==> src/rtl/cs_ctrl.sv <==
// cs_ctrl: clip/split stack controller.
// Accepts one upstream triangle at a time, pushes it onto an external stack, then loops popping a
// triangle, classifying it (accept / reject / split), emitting accepted triangles downstream and
// pushing both halves of split triangles back onto the stack until the stack drains.
//
// Ports:
//   clk, n_rst            clock (rising edge), asynchronous active-low reset
//   in_valid / in_ready   upstream handshake (in_ready only in IDLE)
//   out_valid / out_ready downstream handshake for the stack output triangle
//   stack_push/stack_pop  stack strobes; push_sel picks upstream (00), half A (01), half B (10)
//   cls_accept/cls_reject classifier result for the popped triangle, sampled in TEST
//   split_start/split_done splitter handshake
//   depth                 stack occupancy
//   busy                  state is not IDLE
//   overflow              sticky: a triangle was dropped for lack of stack space
//
// Optional: define CS_CTRL_STATS_EN to add saturating 16-bit acc_cnt/rej_cnt/drop_cnt outputs.
module cs_ctrl #(
  parameter int DEPTH = 8,
  parameter int DW    = $clog2(DEPTH) + 1
) (
  input  logic          clk,
  input  logic          n_rst,
  input  logic          in_valid,
  output logic          in_ready,
  output logic          out_valid,
  input  logic          out_ready,
  output logic          stack_push,
  output logic          stack_pop,
  output logic [1:0]    push_sel,
  input  logic          cls_accept,
  input  logic          cls_reject,
  output logic          split_start,
  input  logic          split_done,
  output logic [DW-1:0] depth,
  output logic          busy,
  output logic          overflow
`ifdef CS_CTRL_STATS_EN
  ,
  output logic [15:0]   acc_cnt,
  output logic [15:0]   rej_cnt,
  output logic [15:0]   drop_cnt
`endif
);

  localparam logic [2:0] StIdle  = 3'd0;
  localparam logic [2:0] StPop   = 3'd1;
  localparam logic [2:0] StWait  = 3'd2;
  localparam logic [2:0] StTest  = 3'd3;
  localparam logic [2:0] StSplit = 3'd4;
  localparam logic [2:0] StPushA = 3'd5;
  localparam logic [2:0] StPushB = 3'd6;
  localparam logic [2:0] StEmit  = 3'd7;

  localparam logic [DW-1:0] DepthMax = DW'(DEPTH);
  localparam logic [DW-1:0] SplitLim = DW'(DEPTH - 2);
  localparam logic [DW-1:0] DepthOne = DW'(1);

  logic [2:0]    r_state;
  logic [2:0]    w_state_d;
  logic [DW-1:0] r_depth;
  logic [DW-1:0] w_depth_d;
  logic          r_overflow;
  logic          r_split_start;

  logic w_in_hs;
  logic w_emit_hs;
  logic w_test_rej;
  logic w_test_acc;
  logic w_test_split;
  logic w_test_drop;
  logic w_depth_nz;

  assign w_in_hs      = (r_state == StIdle) && in_valid;
  assign w_emit_hs    = (r_state == StEmit) && out_ready;
  assign w_test_rej   = (r_state == StTest) && cls_reject;
  assign w_test_acc   = (r_state == StTest) && cls_accept && !cls_reject;
  // Neither flag: split if two more entries fit, otherwise drop.
  assign w_test_split = (r_state == StTest) && !cls_accept && !cls_reject && (r_depth <= SplitLim);
  assign w_test_drop  = (r_state == StTest) && !cls_accept && !cls_reject && (r_depth > SplitLim);
  assign w_depth_nz   = (r_depth != '0);

  always_comb begin
    w_state_d = r_state;
    unique case (r_state)
      StIdle:  if (in_valid) w_state_d = StPop;
      StPop:   w_state_d = StWait;
      StWait:  w_state_d = StTest;
      StTest: begin
        if (w_test_rej || w_test_drop) w_state_d = w_depth_nz ? StPop : StIdle;
        else if (w_test_acc)           w_state_d = StEmit;
        else                           w_state_d = StSplit;
      end
      // split_done may still be held from the previous split while our start pulse is out.
      StSplit: if (split_done && !r_split_start) w_state_d = StPushA;
      StPushA: w_state_d = StPushB;
      StPushB: w_state_d = StPop;
      StEmit:  if (out_ready) w_state_d = w_depth_nz ? StPop : StIdle;
      default: w_state_d = StIdle;
    endcase
  end

  always_comb begin
    w_depth_d = r_depth;
    if (stack_push && (r_depth != DepthMax)) w_depth_d = r_depth + DepthOne;
    else if (stack_pop && w_depth_nz)        w_depth_d = r_depth - DepthOne;
  end

  always_ff @(posedge clk or negedge n_rst) begin
    if (!n_rst) begin
      r_state       <= StIdle;
      r_depth       <= '0;
      r_overflow    <= 1'b0;
      r_split_start <= 1'b0;
    end else begin
      r_state       <= w_state_d;
      r_depth       <= w_depth_d;
      r_split_start <= w_test_split;
      if (w_test_drop) r_overflow <= 1'b1;
    end
  end

  // The upstream push is the in_valid/in_ready handshake itself; all else is state-decoded.
  assign in_ready    = (r_state == StIdle);
  assign stack_push  = w_in_hs || (r_state == StPushA) || (r_state == StPushB);
  assign stack_pop   = (r_state == StPop);
  assign push_sel    = (r_state == StPushA) ? 2'b01 : (r_state == StPushB) ? 2'b10 : 2'b00;
  assign out_valid   = (r_state == StEmit);
  assign busy        = (r_state != StIdle);
  assign split_start = r_split_start;
  assign depth       = r_depth;
  assign overflow    = r_overflow;

`ifdef CS_CTRL_STATS_EN
  logic [15:0] r_acc_cnt;
  logic [15:0] r_rej_cnt;
  logic [15:0] r_drop_cnt;

  always_ff @(posedge clk or negedge n_rst) begin
    if (!n_rst) begin
      r_acc_cnt  <= '0;
      r_rej_cnt  <= '0;
      r_drop_cnt <= '0;
    end else begin
      if (w_emit_hs && (r_acc_cnt != 16'hFFFF))    r_acc_cnt  <= r_acc_cnt + 16'd1;
      if (w_test_rej && (r_rej_cnt != 16'hFFFF))   r_rej_cnt  <= r_rej_cnt + 16'd1;
      if (w_test_drop && (r_drop_cnt != 16'hFFFF)) r_drop_cnt <= r_drop_cnt + 16'd1;
    end
  end

  assign acc_cnt  = r_acc_cnt;
  assign rej_cnt  = r_rej_cnt;
  assign drop_cnt = r_drop_cnt;
`else
  logic w_unused_emit_hs;
  assign w_unused_emit_hs = w_emit_hs;
`endif

endmodule
==> config.mk <==
export PLATFORM = ihp-sg13g2
export DESIGN_NAME = cs_ctrl
export DESIGN_NICKNAME = d
export VERILOG_FILES = /design/src/rtl/cs_ctrl.sv
export SDC_FILE = /design/constraint.sdc
export NUM_CORES = 1
export LEC_CHECK = 0
export ABC_AREA = 1
export BUFFER_PORTS_ARGS = -buffer_cell sg13g2_buf_2
export CORE_MARGIN = 30
export CORE_UTILIZATION = 30
export CTS_CLUSTER_SIZE = 7
export DETAILED_ROUTE_END_ITERATION = 12
export PLACE_DENSITY = 0.54
export SLEW_MARGIN = 20
export SYNTH_ARGS = -nofsm -noshare
export SYNTH_HDL_FRONTEND = slang
export SYNTH_SLANG_ARGS = --single-unit
==> constraint.sdc <==
create_clock -name clk -period 1.1 [get_ports clk]
set_input_delay 0.22 -clock clk [delete_from_list [all_inputs] [get_ports clk]]
set_output_delay 0.22 -clock clk [all_outputs]
set_load 0.02 [all_outputs]
* Word level (Yosys, flattened, before mapping)
Index checks and enable logic that the tools add are counted.
** Operators by class
- Muxes and demuxes :: 11
- Add/sub/neg operators :: 2
- $lt $le $gt $ge :: 2
- Reductions and logical operators :: 22
- Eq/ne operators :: 11
** Operators by type and width (number)
- one-hot mux 3 bit (8 select lines) :: 1
- equality test 3 bit, second input constant :: 4
- two-way mux 3 bit :: 4
- logical AND 1 bit :: 11
- two-way mux 4 bit :: 2
- equality test 3 x 2 -> 1 bit, second input constant :: 2
- two-way mux 2 bit :: 3
- adder 4 x 1 -> 4 bit, second input constant :: 1
- greater-than comparator 4 x 3 -> 1 bit, second input constant :: 1
- <= comparator 4 x 3 -> 1 bit, second input constant :: 1
- inequality test 2 bit, second input constant :: 2
- inequality test 4 bit, second input constant :: 1
- nonzero test 4 bit :: 1
- subtractor 4 x 1 -> 4 bit, second input constant :: 1
- equality test 3 x 1 -> 1 bit, second input constant :: 1
- logical NOT 1 bit :: 3
- logical NOT 3 bit :: 1
- logical OR 1 bit :: 3
- AND reduction 3 bit :: 1
- nonzero test 3 bit :: 1
- inequality test 2 x 1 -> 1 bit, second input constant :: 1
- nonzero test 2 bit :: 1
- two-way mux 1 bit :: 1
** Word-level totals
- Register bits after elaboration :: 9
- Input port bits :: 7
- Word-level logic and storage cells :: 52

* Depth between registers and ports, before layout
Gate-level depths: netlist of the first run.
- Depth after elaboration :: 7
- Depth in mapped cells :: 11
- Depth with buffers taken out :: 11

* Worst setup path after synthesis of the first run
OpenSTA, ideal clock, no wires.
- Path type :: flip-flop to flip-flop
- Start :: register r_state[2]
- End :: register r_state[0]
- Slack :: 0.042 ns
- Arrival time :: 0.931 ns
- Setup time :: 0.127 ns
- Clock period less this slack :: 1.058 ns
- Stages on the path, launching flop included :: 7
- Buffers on the path :: 0
- Cell sequence :: dfrbpq_1 -> inv_2 -> nor3_1 -> nand2b_1 -> nand3_1 -> nor3_1 -> a22oi_1
** On the way
- Elaborated cells on any way between the ends :: 22
- Those cells by class :: 10 x eq/ne; 3 x mux; 9 x reduce/logical
** RTL lines
- start: declaration :: RTL line 59 : logic [2:0] r_state;
- start signal: assignment :: RTL line 111 : r_state <= StIdle;
- start signal: assignment :: RTL line 116 : r_state <= w_state_d;
- equality test 3 bit *
- named net out_valid :: RTL line 26 : output logic out_valid,
- inequality test 2 x 1 -> 1 bit (no source line)
- AND reduction 3 bit (no source line)
The timed path passes the listed nets; every way through them passes the cells marked *.
A chain may end at the register's enable or synchronous reset.

* Worst setup path after layout of the first run
- Start :: register r_state[0]
- End :: output port out_valid
** On the way
- Longest elaborated chain between the ends :: 1
** RTL lines
- equality test 3 bit :: RTL line 128 : assign out_valid = (r_state == StEmit);
- end: declaration :: RTL line 26
Every way passes these cells.

==> out/results.tsv, run 1 <==
stage	metric	value	unit
sta	slew_headroom	90.3	%
grt	grt_max_degree	9	
sta	post-route-min-period	1030	ps
sta	fin_ws	74.0	ps
place	place_inst	111	
grt	grt_pass1_vias	672	
place	preCtsSetupSlack	37.2	ps
yosys	synth-seq-cells	9	
routing	dr.pass1.iters	4	
grt	antenna_found_initial	0	
grt	grt_pass1_wl	4.05	mm
critical_path	path_depth	5	
sta	tightest_slew	242	ps
routing	via_per_inst	5.48	
final_layout	antenna_cells	0	
sta	post-route-period-util	93.3	%
final_layout	fin_util	39.1	%
routing	first_iter_violations	36	
yosys	netlist_instances	89	
die	die_area	15000	um2
sta	hold_viol_final	0	
die	start_util	31.2	%
sta	setup_violations	0	
critical_path	r2r_start	r_state[0]$_DFFE_PN0P_	
pwr	power_density	1430	nW/um2
yosys	ys_seq_area_share	37.8	%
clock_network	worstSkewPairLatency	160	ps
yosys	synth_top_area_share	37.8	%
clock_network	clockBufferDepth	2	
critical_path	cp-startpoint	r_state[0]$_DFFE_PN0P_	
critical_path	worst_r2r_path_depth	10	
sta	whs	192	ps
clock_network	cts_tree	done	
die	taps	0	
final_layout	areaGrowthSynthToFinish	25.7	%
final_layout	final_cell_mix	buf_2, inv_1, nand3_1, o21ai_1	
critical_path	cpLargestDelayFamily	buffers and inverters	
sta	drv_fanout	0	
final_layout	mostFrequentLayoutCell	buf_2	
yosys	ys_types	21	
routing	wl_per_cell	23.2	um
place	hpwl	2.27	mm
pwr	p_leak	145	nW
sta	clock.fmax	975	MHz
final_layout	layout.cells.non_filler	120	
die	die_w	122	um
place	port_buffers	19	
critical_path	crit_path_end	out_valid	
critical_path	critPathMaxFanout	4	
die	die_h	122	um
yosys	postSynthAreaPerCell	13.1	um2
critical_path	cp-end-kind	output port	
routing	drc	0	
critical_path	cp_slowest_cell	dfrbpq_2	
outcome	status	complete, no violations	
clock_network	cts_sinks	9	
job	max_cap_viol_count	0	
clock_network	root_buffer	buf_2	
critical_path	arrival	810	ps
yosys	syn-cell-area	1170	um2
routing	drt-total-wl	2.78	mm
place	place_congestion	0.513	
grt	grt_usage	2.52	%
worst_hold_path	hold_class	primary input to flop	
clock_network	htreeDepth	1	
pwr	max-vdd-ir-drop	12.2	mV
yosys	synth_ff_type	dfrbpq_1	
routing	num_vias	657	
clock_network	cts-buffers-inserted	3	
critical_path	crit_type	flop to output port	
yosys	ys.warnings.count	1	
yosys	syn-num-nets	96	
die	core_area	3740	um2
critical_path	reg2reg_slack	90	ps
die	num_rows	16	
critical_path	critPathMaxStageDelay	230	ps
sta	fin_skew	4.80	ps
critical_path	crit_chain	inv_4, buf_8, nor3_2, buf_1, buf_2	
yosys	synth.area.top_cells	dfrbpq_1, nand3_1, o21ai_1	
sta	slew_viol_final	0	
critical_path	cp.buffers_inverters	4	
critical_path	cp-start-kind	flop	
final_layout	drive_above_1_share	42.5	%
critical_path	required	880	ps
yosys	synth_top_cell_by_area	dfrbpq_1	
routing	ant_nets	0	
die	io_pins	20	
final_layout	nNetsFinal	128	
critical_path	reg2reg_to	depth[3]$_DFFE_PN0P_	
grt	grt_overflow	0	
clock_network	cts.clk_slew.worst_paths	60	ps
[sequential cells by signal, indices dropped and copies added (netlist names)]
register	flops
depth	4
overflow	1
r_state	3
split_start	1
[where the power goes]
part           switching [W]  total (W)  internal [W]
logic               0.000703    0.00115      0.000445
clock network      0.0000734   0.000131     0.0000570
registers           0.000127   0.000812      0.000685
total               0.000903    0.00209       0.00119
[synth_stat cells, types with 2 or more instances]
master     n
dfrbpq_1   9
inv_1     13
inv_2      3
nand2_1    8
nand2_2    5
nand2b_1   4
nand3_1   11
nand4_1    3
nor2_1     2
nor2_2     7
nor3_1     4
nor3_2     2
o21ai_1   10
[stage by stage]
| stage | cell area [um2] | power (W) | TNS [ps] |
|---|---|---|---|
| final | 1470 | 0.00209 | 0 |
| after global routing | 1470 | 0.00226 | -16.0 |
| after CTS | 1400 | 0.00201 | 0 |
| after detailed placement | 1360 | 0.00187 | 0 |
| after global placement | 1360 | 0.00185 | 0 |
| after floorplan | 1170 | 0.00152 | 0 |
[cell type report]
| class | count | area (um2) |
|---|---|---|
| Timing Repair Buffer | 27 | 247 |
| Sequential cell | 9 | 450 |
| Fill cell | 266 | 2280 |
| Clock inverter | 1 | 5.44 |
| Clock buffer | 3 | 27.2 |
| Inverter | 18 | 122 |
| Multi-Input combinational cell | 62 | 615 |
[cells by family (layout without fill, tap and decap cells)]
logic type                Yosys count  count (layout)  share of synthesized area, %
and+or+nand+nor                    48              48                          39.8
buffers and inverters              18              49                          10.4
AOI/OAI and AO/OA                  13              13                          10.7
DFF                                 9               9                          37.8
xor gates and xnor gates            1               1                          1.24
[per-layer routing]
metal,routed length [um],vias up,share of wire (%),track usage [%]
Metal5,0,-,0,0
Metal4,15,0,0.54,0
Metal3,1320,4,47,4.46
Metal2,1450,291,52,5.77
Metal1,-,362,-,-
[worst min path at each step]
stage                    startpoint                     to  slack (ps)  cells after the start
4_1_cts                  cls_accept  split_start$_DFF_PN0_         190                      2
3_5_place_dp   overflow$_DFFE_PN0P_   overflow$_DFFE_PN0P_         280                      1
5_1_grt                  cls_accept  split_start$_DFF_PN0_         180                      2
3_3_place_gp   overflow$_DFFE_PN0P_   overflow$_DFFE_PN0P_         290                      1
6_report                 cls_accept  split_start$_DFF_PN0_         190                      2
2_1_floorplan            cls_reject  split_start$_DFF_PN0_         280                      1
[worst register-to-register path, delay by kind of cell, from the launching register on]
family          cells  stage delay, ps
flops               1             230
buf+inv             2              80
simple gates        7             540
compound gates      1              30
[what timing repair did]
| action | in CTS | in global routing |
|---|---|---|
| hold buffers | 0 | 0 |
| gates resized for setup | 1 | 6 |
| setup buffers | 0 | 5 |
| endpoints found under the hold margin | 0 | 0 |
| pin swaps | 0 | 5 |
| setup endpoints to repair | 2 | 6 |
No activity file was read; power rests on OpenSTA's default activity.
==> run 2, diff against run 1 <==
- PLACE_DENSITY: 0.54 -> 0.56
- clock period: 1.1 -> 0.9 ns (I/O delays scaled with it)
==> run 2 against run 1 <==
  * Hold slack worse by 47 ps
  * Wire length is 16% higher
  * Register-to-register slack worse by 260 ps
  * Final area is 33% higher
  * The run now ends with negative setup slack unresolved
  * Sequential power is 18% higher
  * Highest routed layer unchanged
==> out/results.tsv, run 2 (synthesis results as in run 1) <==
stage	metric	value	unit	change
final_layout	mostFrequentLayoutCell	buf_1		
die	core_area	3740	um2	unchanged
critical_path	arrival	890	ps	+80 ps
die	die_area	15000	um2	unchanged
die	taps	0		unchanged
sta	slew_viol_final	0		unchanged
routing	drt-metal2-wl	1.77	mm	+22%
sta	slew_headroom	94.2	%	+3.8 points
routing	drc	0		unchanged
sta	fin_ws	-165	ps	-239 ps
clock_network	worstSkewPairLatency	170	ps	about the same
grt	grt_pass1_wl	4.87	mm	+20%
critical_path	r2r_start	r_state[0]$_DFFE_PN0P_		
critical_path	reg2reg_to	r_state[2]$_DFFE_PN0P_		
sta	post-route-min-period	1070	ps	
clock_network	root_buffer	buf_2		
sta	clock.fmax	939	MHz	
die	die_h	122	um	unchanged
critical_path	worst_r2r_path_depth	10		unchanged
die	die_w	122	um	unchanged
critical_path	cp.buffers_inverters	3		-1
sta	drv_fanout	0		unchanged
critical_path	critPathMaxStageDelay	230	ps	about the same
die	num_rows	16		unchanged
routing	metal3_length	1.35	mm	+2.2%
routing	via_per_inst	5.24		-4.2%
place	place_congestion	0.513		about the same
final_layout	drive_above_1_share	44.9	%	+2.4 points
clock_network	clockBufferDepth	2		unchanged
final_layout	fillers	233		-12%
final_layout	design_area	1950	um2	+33%
routing	wl_per_cell	20.7	um	-11%
critical_path	required	720	ps	-160 ps
job	max_cap_viol_count	0		unchanged
critical_path	cp-start-kind	flop		
sta	rsz0062_at_grt	true		
clock_network	cts_tree	done		
worst_hold_path	hold_path.startpoint	cls_accept		
critical_path	reg2reg_slack	-170	ps	-260 ps
grt	grt_max_degree	8		-1
place	place_area	1540	um2	+13%
sta	setup_violations	14		+14
routing	drt-total-wl	3.23	mm	+16%
place	preCtsSetupSlack	-97.1	ps	-134 ps
clock_network	cts_sinks	9		unchanged
place	hpwl	2.39	mm	+5.4%
worst_hold_path	min_path_cells	2		unchanged
sta	post-route-period-util	118	%	
clock_network	cts.clk_slew.worst_paths	60	ps	about the same
final_layout	ff_latch_area	452	um2	+0.40%
outcome	violations	negative setup slack		
critical_path	crit_type	flop to output port		
die	start_util	31.2	%	unchanged
sta	fin_skew	5.83	ps	+1.03 ps
routing	first_iter_violations	40		+11%
pwr	total_power	0.00329	W	+57%
pwr	p_leak	127	nW	-12%
critical_path	cpLargestDelayFamily	buffers and inverters		
grt	antenna_found_initial	0		unchanged
pwr	power_density	1680	nW/um2	+18%
place	port_buffers	19		unchanged
die	io_pins	20		unchanged
sta	hold_viol_final	0		unchanged
critical_path	crit_chain	buf_2, nand2_2, nor2_2, nor2_2, nand2_2, buf_2, buf_8		
clock_network	htreeDepth	1		unchanged
routing	dr.pass1.iters	4		unchanged
grt	grt_overflow	0		unchanged
grt	grt_pass1_vias	817		+22%
pwr	max-vdd-ir-drop	10.8	mV	-12%
critical_path	cp-end-kind	output port		
clock_network	cts-buffers-inserted	3		unchanged
final_layout	nNetsFinal	164		+28%
final_layout	final_cell_mix	buf_1, buf_2, inv_1, nand3_1		
outcome	status	complete, but fails checks		
final_layout	largest_reg_flops	4		unchanged
final_layout	areaGrowthSynthToFinish	67.5	%	
routing	ant_nets	0		unchanged
routing	num_vias	818		+25%
critical_path	critPathMaxFanout	4		unchanged
routing	wl_metal4	116	um	+670%
sta	tns	-1440	ps	-1440 ps
sta	tightest_slew	146	ps	-96.0 ps
worst_hold_path	hold_end	split_start$_DFF_PN0_		
worst_hold_path	hold_class	primary input to flop		
final_layout	multi_input_area	637	um2	+3.5%
critical_path	cp_slowest_cell	dfrbpq_2		
grt	grt_usage	3.02	%	+0.50 points
final_layout	antenna_cells	0		unchanged
sta	whs	144	ps	-47.5 ps
run 2: changes by cell type in the layout (fill, tap and decap cells not counted), sizes merged:
cell	before	now
buf	30	66
run 2: area by class of cell:
| cell class | instances | area share [%] |
|---|---|---|
| clock inverter | 1 | 0.279 |
| sequential | 9 | 23.1 |
| clock buffer | 3 | 1.39 |
| timing repair buffer | 63 | 35.7 |
| multi-input combinational | 62 | 32.6 |
| inverter | 18 | 6.96 |
run 2: worst register-to-register path, stage by stage, from the launching register on:
cell and delay [ps]:
dfrbpq_2 230, buf_1 80, nor2_2 40, nand2_2 50
buf_8 80, inv_8 20, nand2b_1 40, nand3_1 140
buf_1 110, o21ai_1 100, o21ai_1 50
run 2: how the worst max path moves through the flow:
stage	from	end	cells after the start
after floorplan	r_state[0]$_DFFE_PN0P_	depth[2]$_DFFE_PN0P_	10
after CTS	r_state[2]$_DFFE_PN0P_	stack_push	6
final	r_state[0]$_DFFE_PN0P_	stack_push	7
after global routing	r_state[0]$_DFFE_PN0P_	depth[3]$_DFFE_PN0P_	11
after global placement	r_state[1]$_DFFE_PN0P_	r_state[0]$_DFFE_PN0P_	6
after detailed placement	r_state[2]$_DFFE_PN0P_	depth[2]$_DFFE_PN0P_	9
run 2: repair_timing:
item	CTS	global route
endpoints found under the hold margin	0	0
hold buffers	0	0
setup endpoints to repair	14	16
gates resized for setup	19	17
pin swaps	11	7
setup buffers	12	7
run 2: power by group:
group,internal (W),switching (W),total [W]
combinational,0.00108,0.00108,0.00216
clock,0.0000698,0.0000965,0.000166
sequential,0.000840,0.000119,0.000960
total,0.00199,0.00130,0.00329
run 2: layer usage:
| layer | part of all wire, % | track usage [%] | vias to the layer above |
|---|---|---|---|
| Metal3 | 42 | 4.73 | 24 |
| Metal5 | 0 | 0 | - |
| Metal2 | 55 | 7.70 | 357 |
| Metal4 | 3.6 | 0 | 0 |
| Metal1 | - | - | 437 |
run 2: metrics by stage:
stage                     cells  util, %
after detailed placement    134     41.2
after global routing        156     52.2
after CTS                   149     48.1
final                       156     52.2
after floorplan              89        -
after global placement      134     41.2
==> run 3, diff against run 2 <==
- PLACE_DENSITY: 0.56 -> 0.54
- RECOVER_POWER: default -> 50
- clock period: 0.9 -> 1 ns (I/O delays scaled with it)
==> run 3 against run 2 <==
  * The flow still finishes with violations (negative setup slack)
  * Global-route usage fell by 0.33 points
  * Final cell count fell by 16%
  * First-iteration DRC count increased by 10%
  * Wire length is 12% lower
  * Critical endpoint is now depth[3]$_DFFE_PN0P_
  * Die area unchanged
  * Critical path depth grew 3
  * Via count decreased by 11%
  * Setup slack gained 130 ps
  * Critical path type is now flop to flop
==> out/results.tsv, run 3 (synthesis results as in run 1) <==
stage	metric	value	unit	change
pwr	p_leak	140	nW	+10%
clock_network	cts_tree	done		
grt	gr-max-usage-layer	Metal2		
critical_path	crit_type	flop to flop		
final_layout	fillers	262		+12%
grt	grt_overflow	0		unchanged
final_layout	mostFrequentLayoutCell	buf_2		
clock_network	htreeDepth	1		unchanged
grt	grt_max_degree	9		+1
sta	setup_violations	7		-7
grt	use_metal3	4.43	%	-0.30 points
critical_path	cp-end-kind	flop		
outcome	status	complete, but fails checks		
grt	grt_usage	2.69	%	-0.33 points
clock_network	cts_sinks	9		unchanged
sta	clock.fmax	969	MHz	
critical_path	cp_slowest_cell	dfrbpq_2		
sta	rsz0062_at_grt	true		
final_layout	antenna_cells	0		unchanged
pwr	max-vdd-ir-drop	17.3	mV	+61%
sta	fin_ws	-31.7	ps	+133 ps
sta	slew_headroom	92.6	%	-1.5 points
sta	hold_viol_final	0		unchanged
clock_network	cts-buffers-inserted	3		unchanged
grt	grt_pass1_vias	656		-20%
die	num_rows	16		unchanged
pwr	power_density	1540	nW/um2	-8.1%
worst_hold_path	hold_class	primary input to flop		
place	place_inst	116		-13%
clock_network	root_buffer	buf_2		
routing	first_iter_violations	44		+10%
die	die_area	15000	um2	unchanged
grt	antenna_found_initial	0		unchanged
critical_path	required	1040	ps	+320 ps
grt	grt_pass1_wl	4.22	mm	-13%
sta	post-route-min-period	1030	ps	
final_layout	layout.cells.non_filler	131		-16%
die	die_w	122	um	unchanged
final_layout	drive_above_1_share	39.7	%	-5.2 points
routing	wl_per_cell	21.8	um	+5.2%
sta	slew_viol_final	0		unchanged
place	port_buffers	19		unchanged
sta	fin_skew	7.10	ps	+1.26 ps
sta	tightest_slew	185	ps	+38.4 ps
routing	dr.pass1.iters	4		unchanged
critical_path	critPathMaxFanout	5		+1
final_layout	nNetsFinal	139		-15%
clock_network	cts.clk_slew.worst_paths	60	ps	about the same
final_layout	largest_reg_flops	4		unchanged
final_layout	final_cell_mix	buf_2, buf_1, inv_1, nand3_1, o21ai_1		
critical_path	crit_chain	buf_2, nor2_2, nand2_2, nor2b_2, nor2_2, nor2_2, inv_2, nand2_2, nand2_2, o21ai_1		
die	taps	0		unchanged
outcome	violations	negative setup slack		
grt	grt_use_metal4	0	%	unchanged
final_layout	areaGrowthSynthToFinish	34.2	%	
die	die_h	122	um	unchanged
critical_path	arrival	1070	ps	+180 ps
place	preCtsSetupSlack	-19.1	ps	+78.1 ps
pwr	total_power	0.00242	W	-26%
place	place_congestion	0.515		+0.25%
routing	ant_nets	0		unchanged
die	start_util	31.2	%	unchanged
grt	grtUsagemetal2	6.57	%	-1.1 points
place	hpwl	2.32	mm	-2.9%
die	io_pins	20		unchanged
critical_path	cp-start-kind	flop		
sta	tns	-136	ps	+1300 ps
sta	drv_fanout	0		unchanged
die	core_area	3740	um2	unchanged
routing	drc	0		unchanged
job	max_cap_viol_count	0		unchanged
critical_path	critPathMaxStageDelay	210	ps	-20 ps
routing	num_vias	730		-11%
sta	post-route-period-util	103	%	
routing	via_per_inst	5.57		+6.3%
routing	drt-total-wl	2.85	mm	-12%
clock_network	worstSkewPairLatency	160	ps	about the same
clock_network	clockBufferDepth	2		unchanged
## run 3: cell count changes in the layout (fill, tap and decap cells not counted), moves of 2 or more
cell      before  now
buf_2         24   22
dfrbpq_1       3    5
buf_8         10    2
dfrbpq_2       6    4
buf_1         31   17
nand2_2        7    5
nand2_1        6    8
## run 3: power by group
| part | switching (W) | internal [W] |
|---|---|---|
| Sequential | 0.000119 | 0.000750 |
| Combinational | 0.000830 | 0.000580 |
| Clock | 0.0000775 | 0.0000626 |
| Total | 0.00103 | 0.00139 |
## run 3: through the flow
| step | util, % | hold slack, ps | area [um2] |
|---|---|---|---|
| 6_report | 41.8 | 171 | 1570 |
| 5_1_grt | 41.8 | 155 | 1570 |
| 4_1_cts | 38.5 | 164 | 1440 |
| 2_1_floorplan | - | 260 | 1180 |
| 3_5_place_dp | 37.6 | 277 | 1410 |
| 3_3_place_gp | 37.6 | 274 | 1410 |
## run 3: path summary, 6_finish.rpt
path / start / end / slack [ps] / depth (start not counted)
min in group asynchronous: n_rst / depth[2]$_DFFE_PN0P_ / 330 / 1
worst max-delay path: r_state[0]$_DFFE_PN0P_ / depth[3]$_DFFE_PN0P_ / -30 / 10
worst max register to register: r_state[0]$_DFFE_PN0P_ / depth[3]$_DFFE_PN0P_ / -30 / 10
worst min-delay path: cls_accept / split_start$_DFF_PN0_ / 170 / 2
worst min register to register: overflow$_DFFE_PN0P_ / overflow$_DFFE_PN0P_ / 290 / 1
max in group asynchronous: n_rst / r_state[1]$_DFFE_PN0P_ / 480 / 2
## run 3: area by class of cell
class	count	area (um2)	share of cell area, %
multi-input cells	62	619	39.5
flip-flops and latches	9	448	28.6
repair buffers	38	343	21.9
inverters	18	123	7.88
clock buffers	3	27.2	1.74
clock inverters	1	5.44	0.348
## run 3: per-layer routing
layer   share of wire (%)  wire length (um)
Metal3                 43              1240
Metal2                 54              1540
Metal4                2.5                72
Metal5                  0                 0
## run 3: timing repair
item                       in CTS  in global routing
setup endpoints to repair       5                  8
gates resized for setup         1                  9
hold buffers                    0                  0
pin swaps                       1                  9
gates cloned                    0                  0
setup buffers                   1                 11
## run 3: critical path, delay by kind of cell (launching register included)
kind	cells	cell delay, ps
AND/OR/NAND/NOR	7	480
AO/OA/AOI/OAI	1	80
buffers and inverters	2	140
flip-flops	1	210
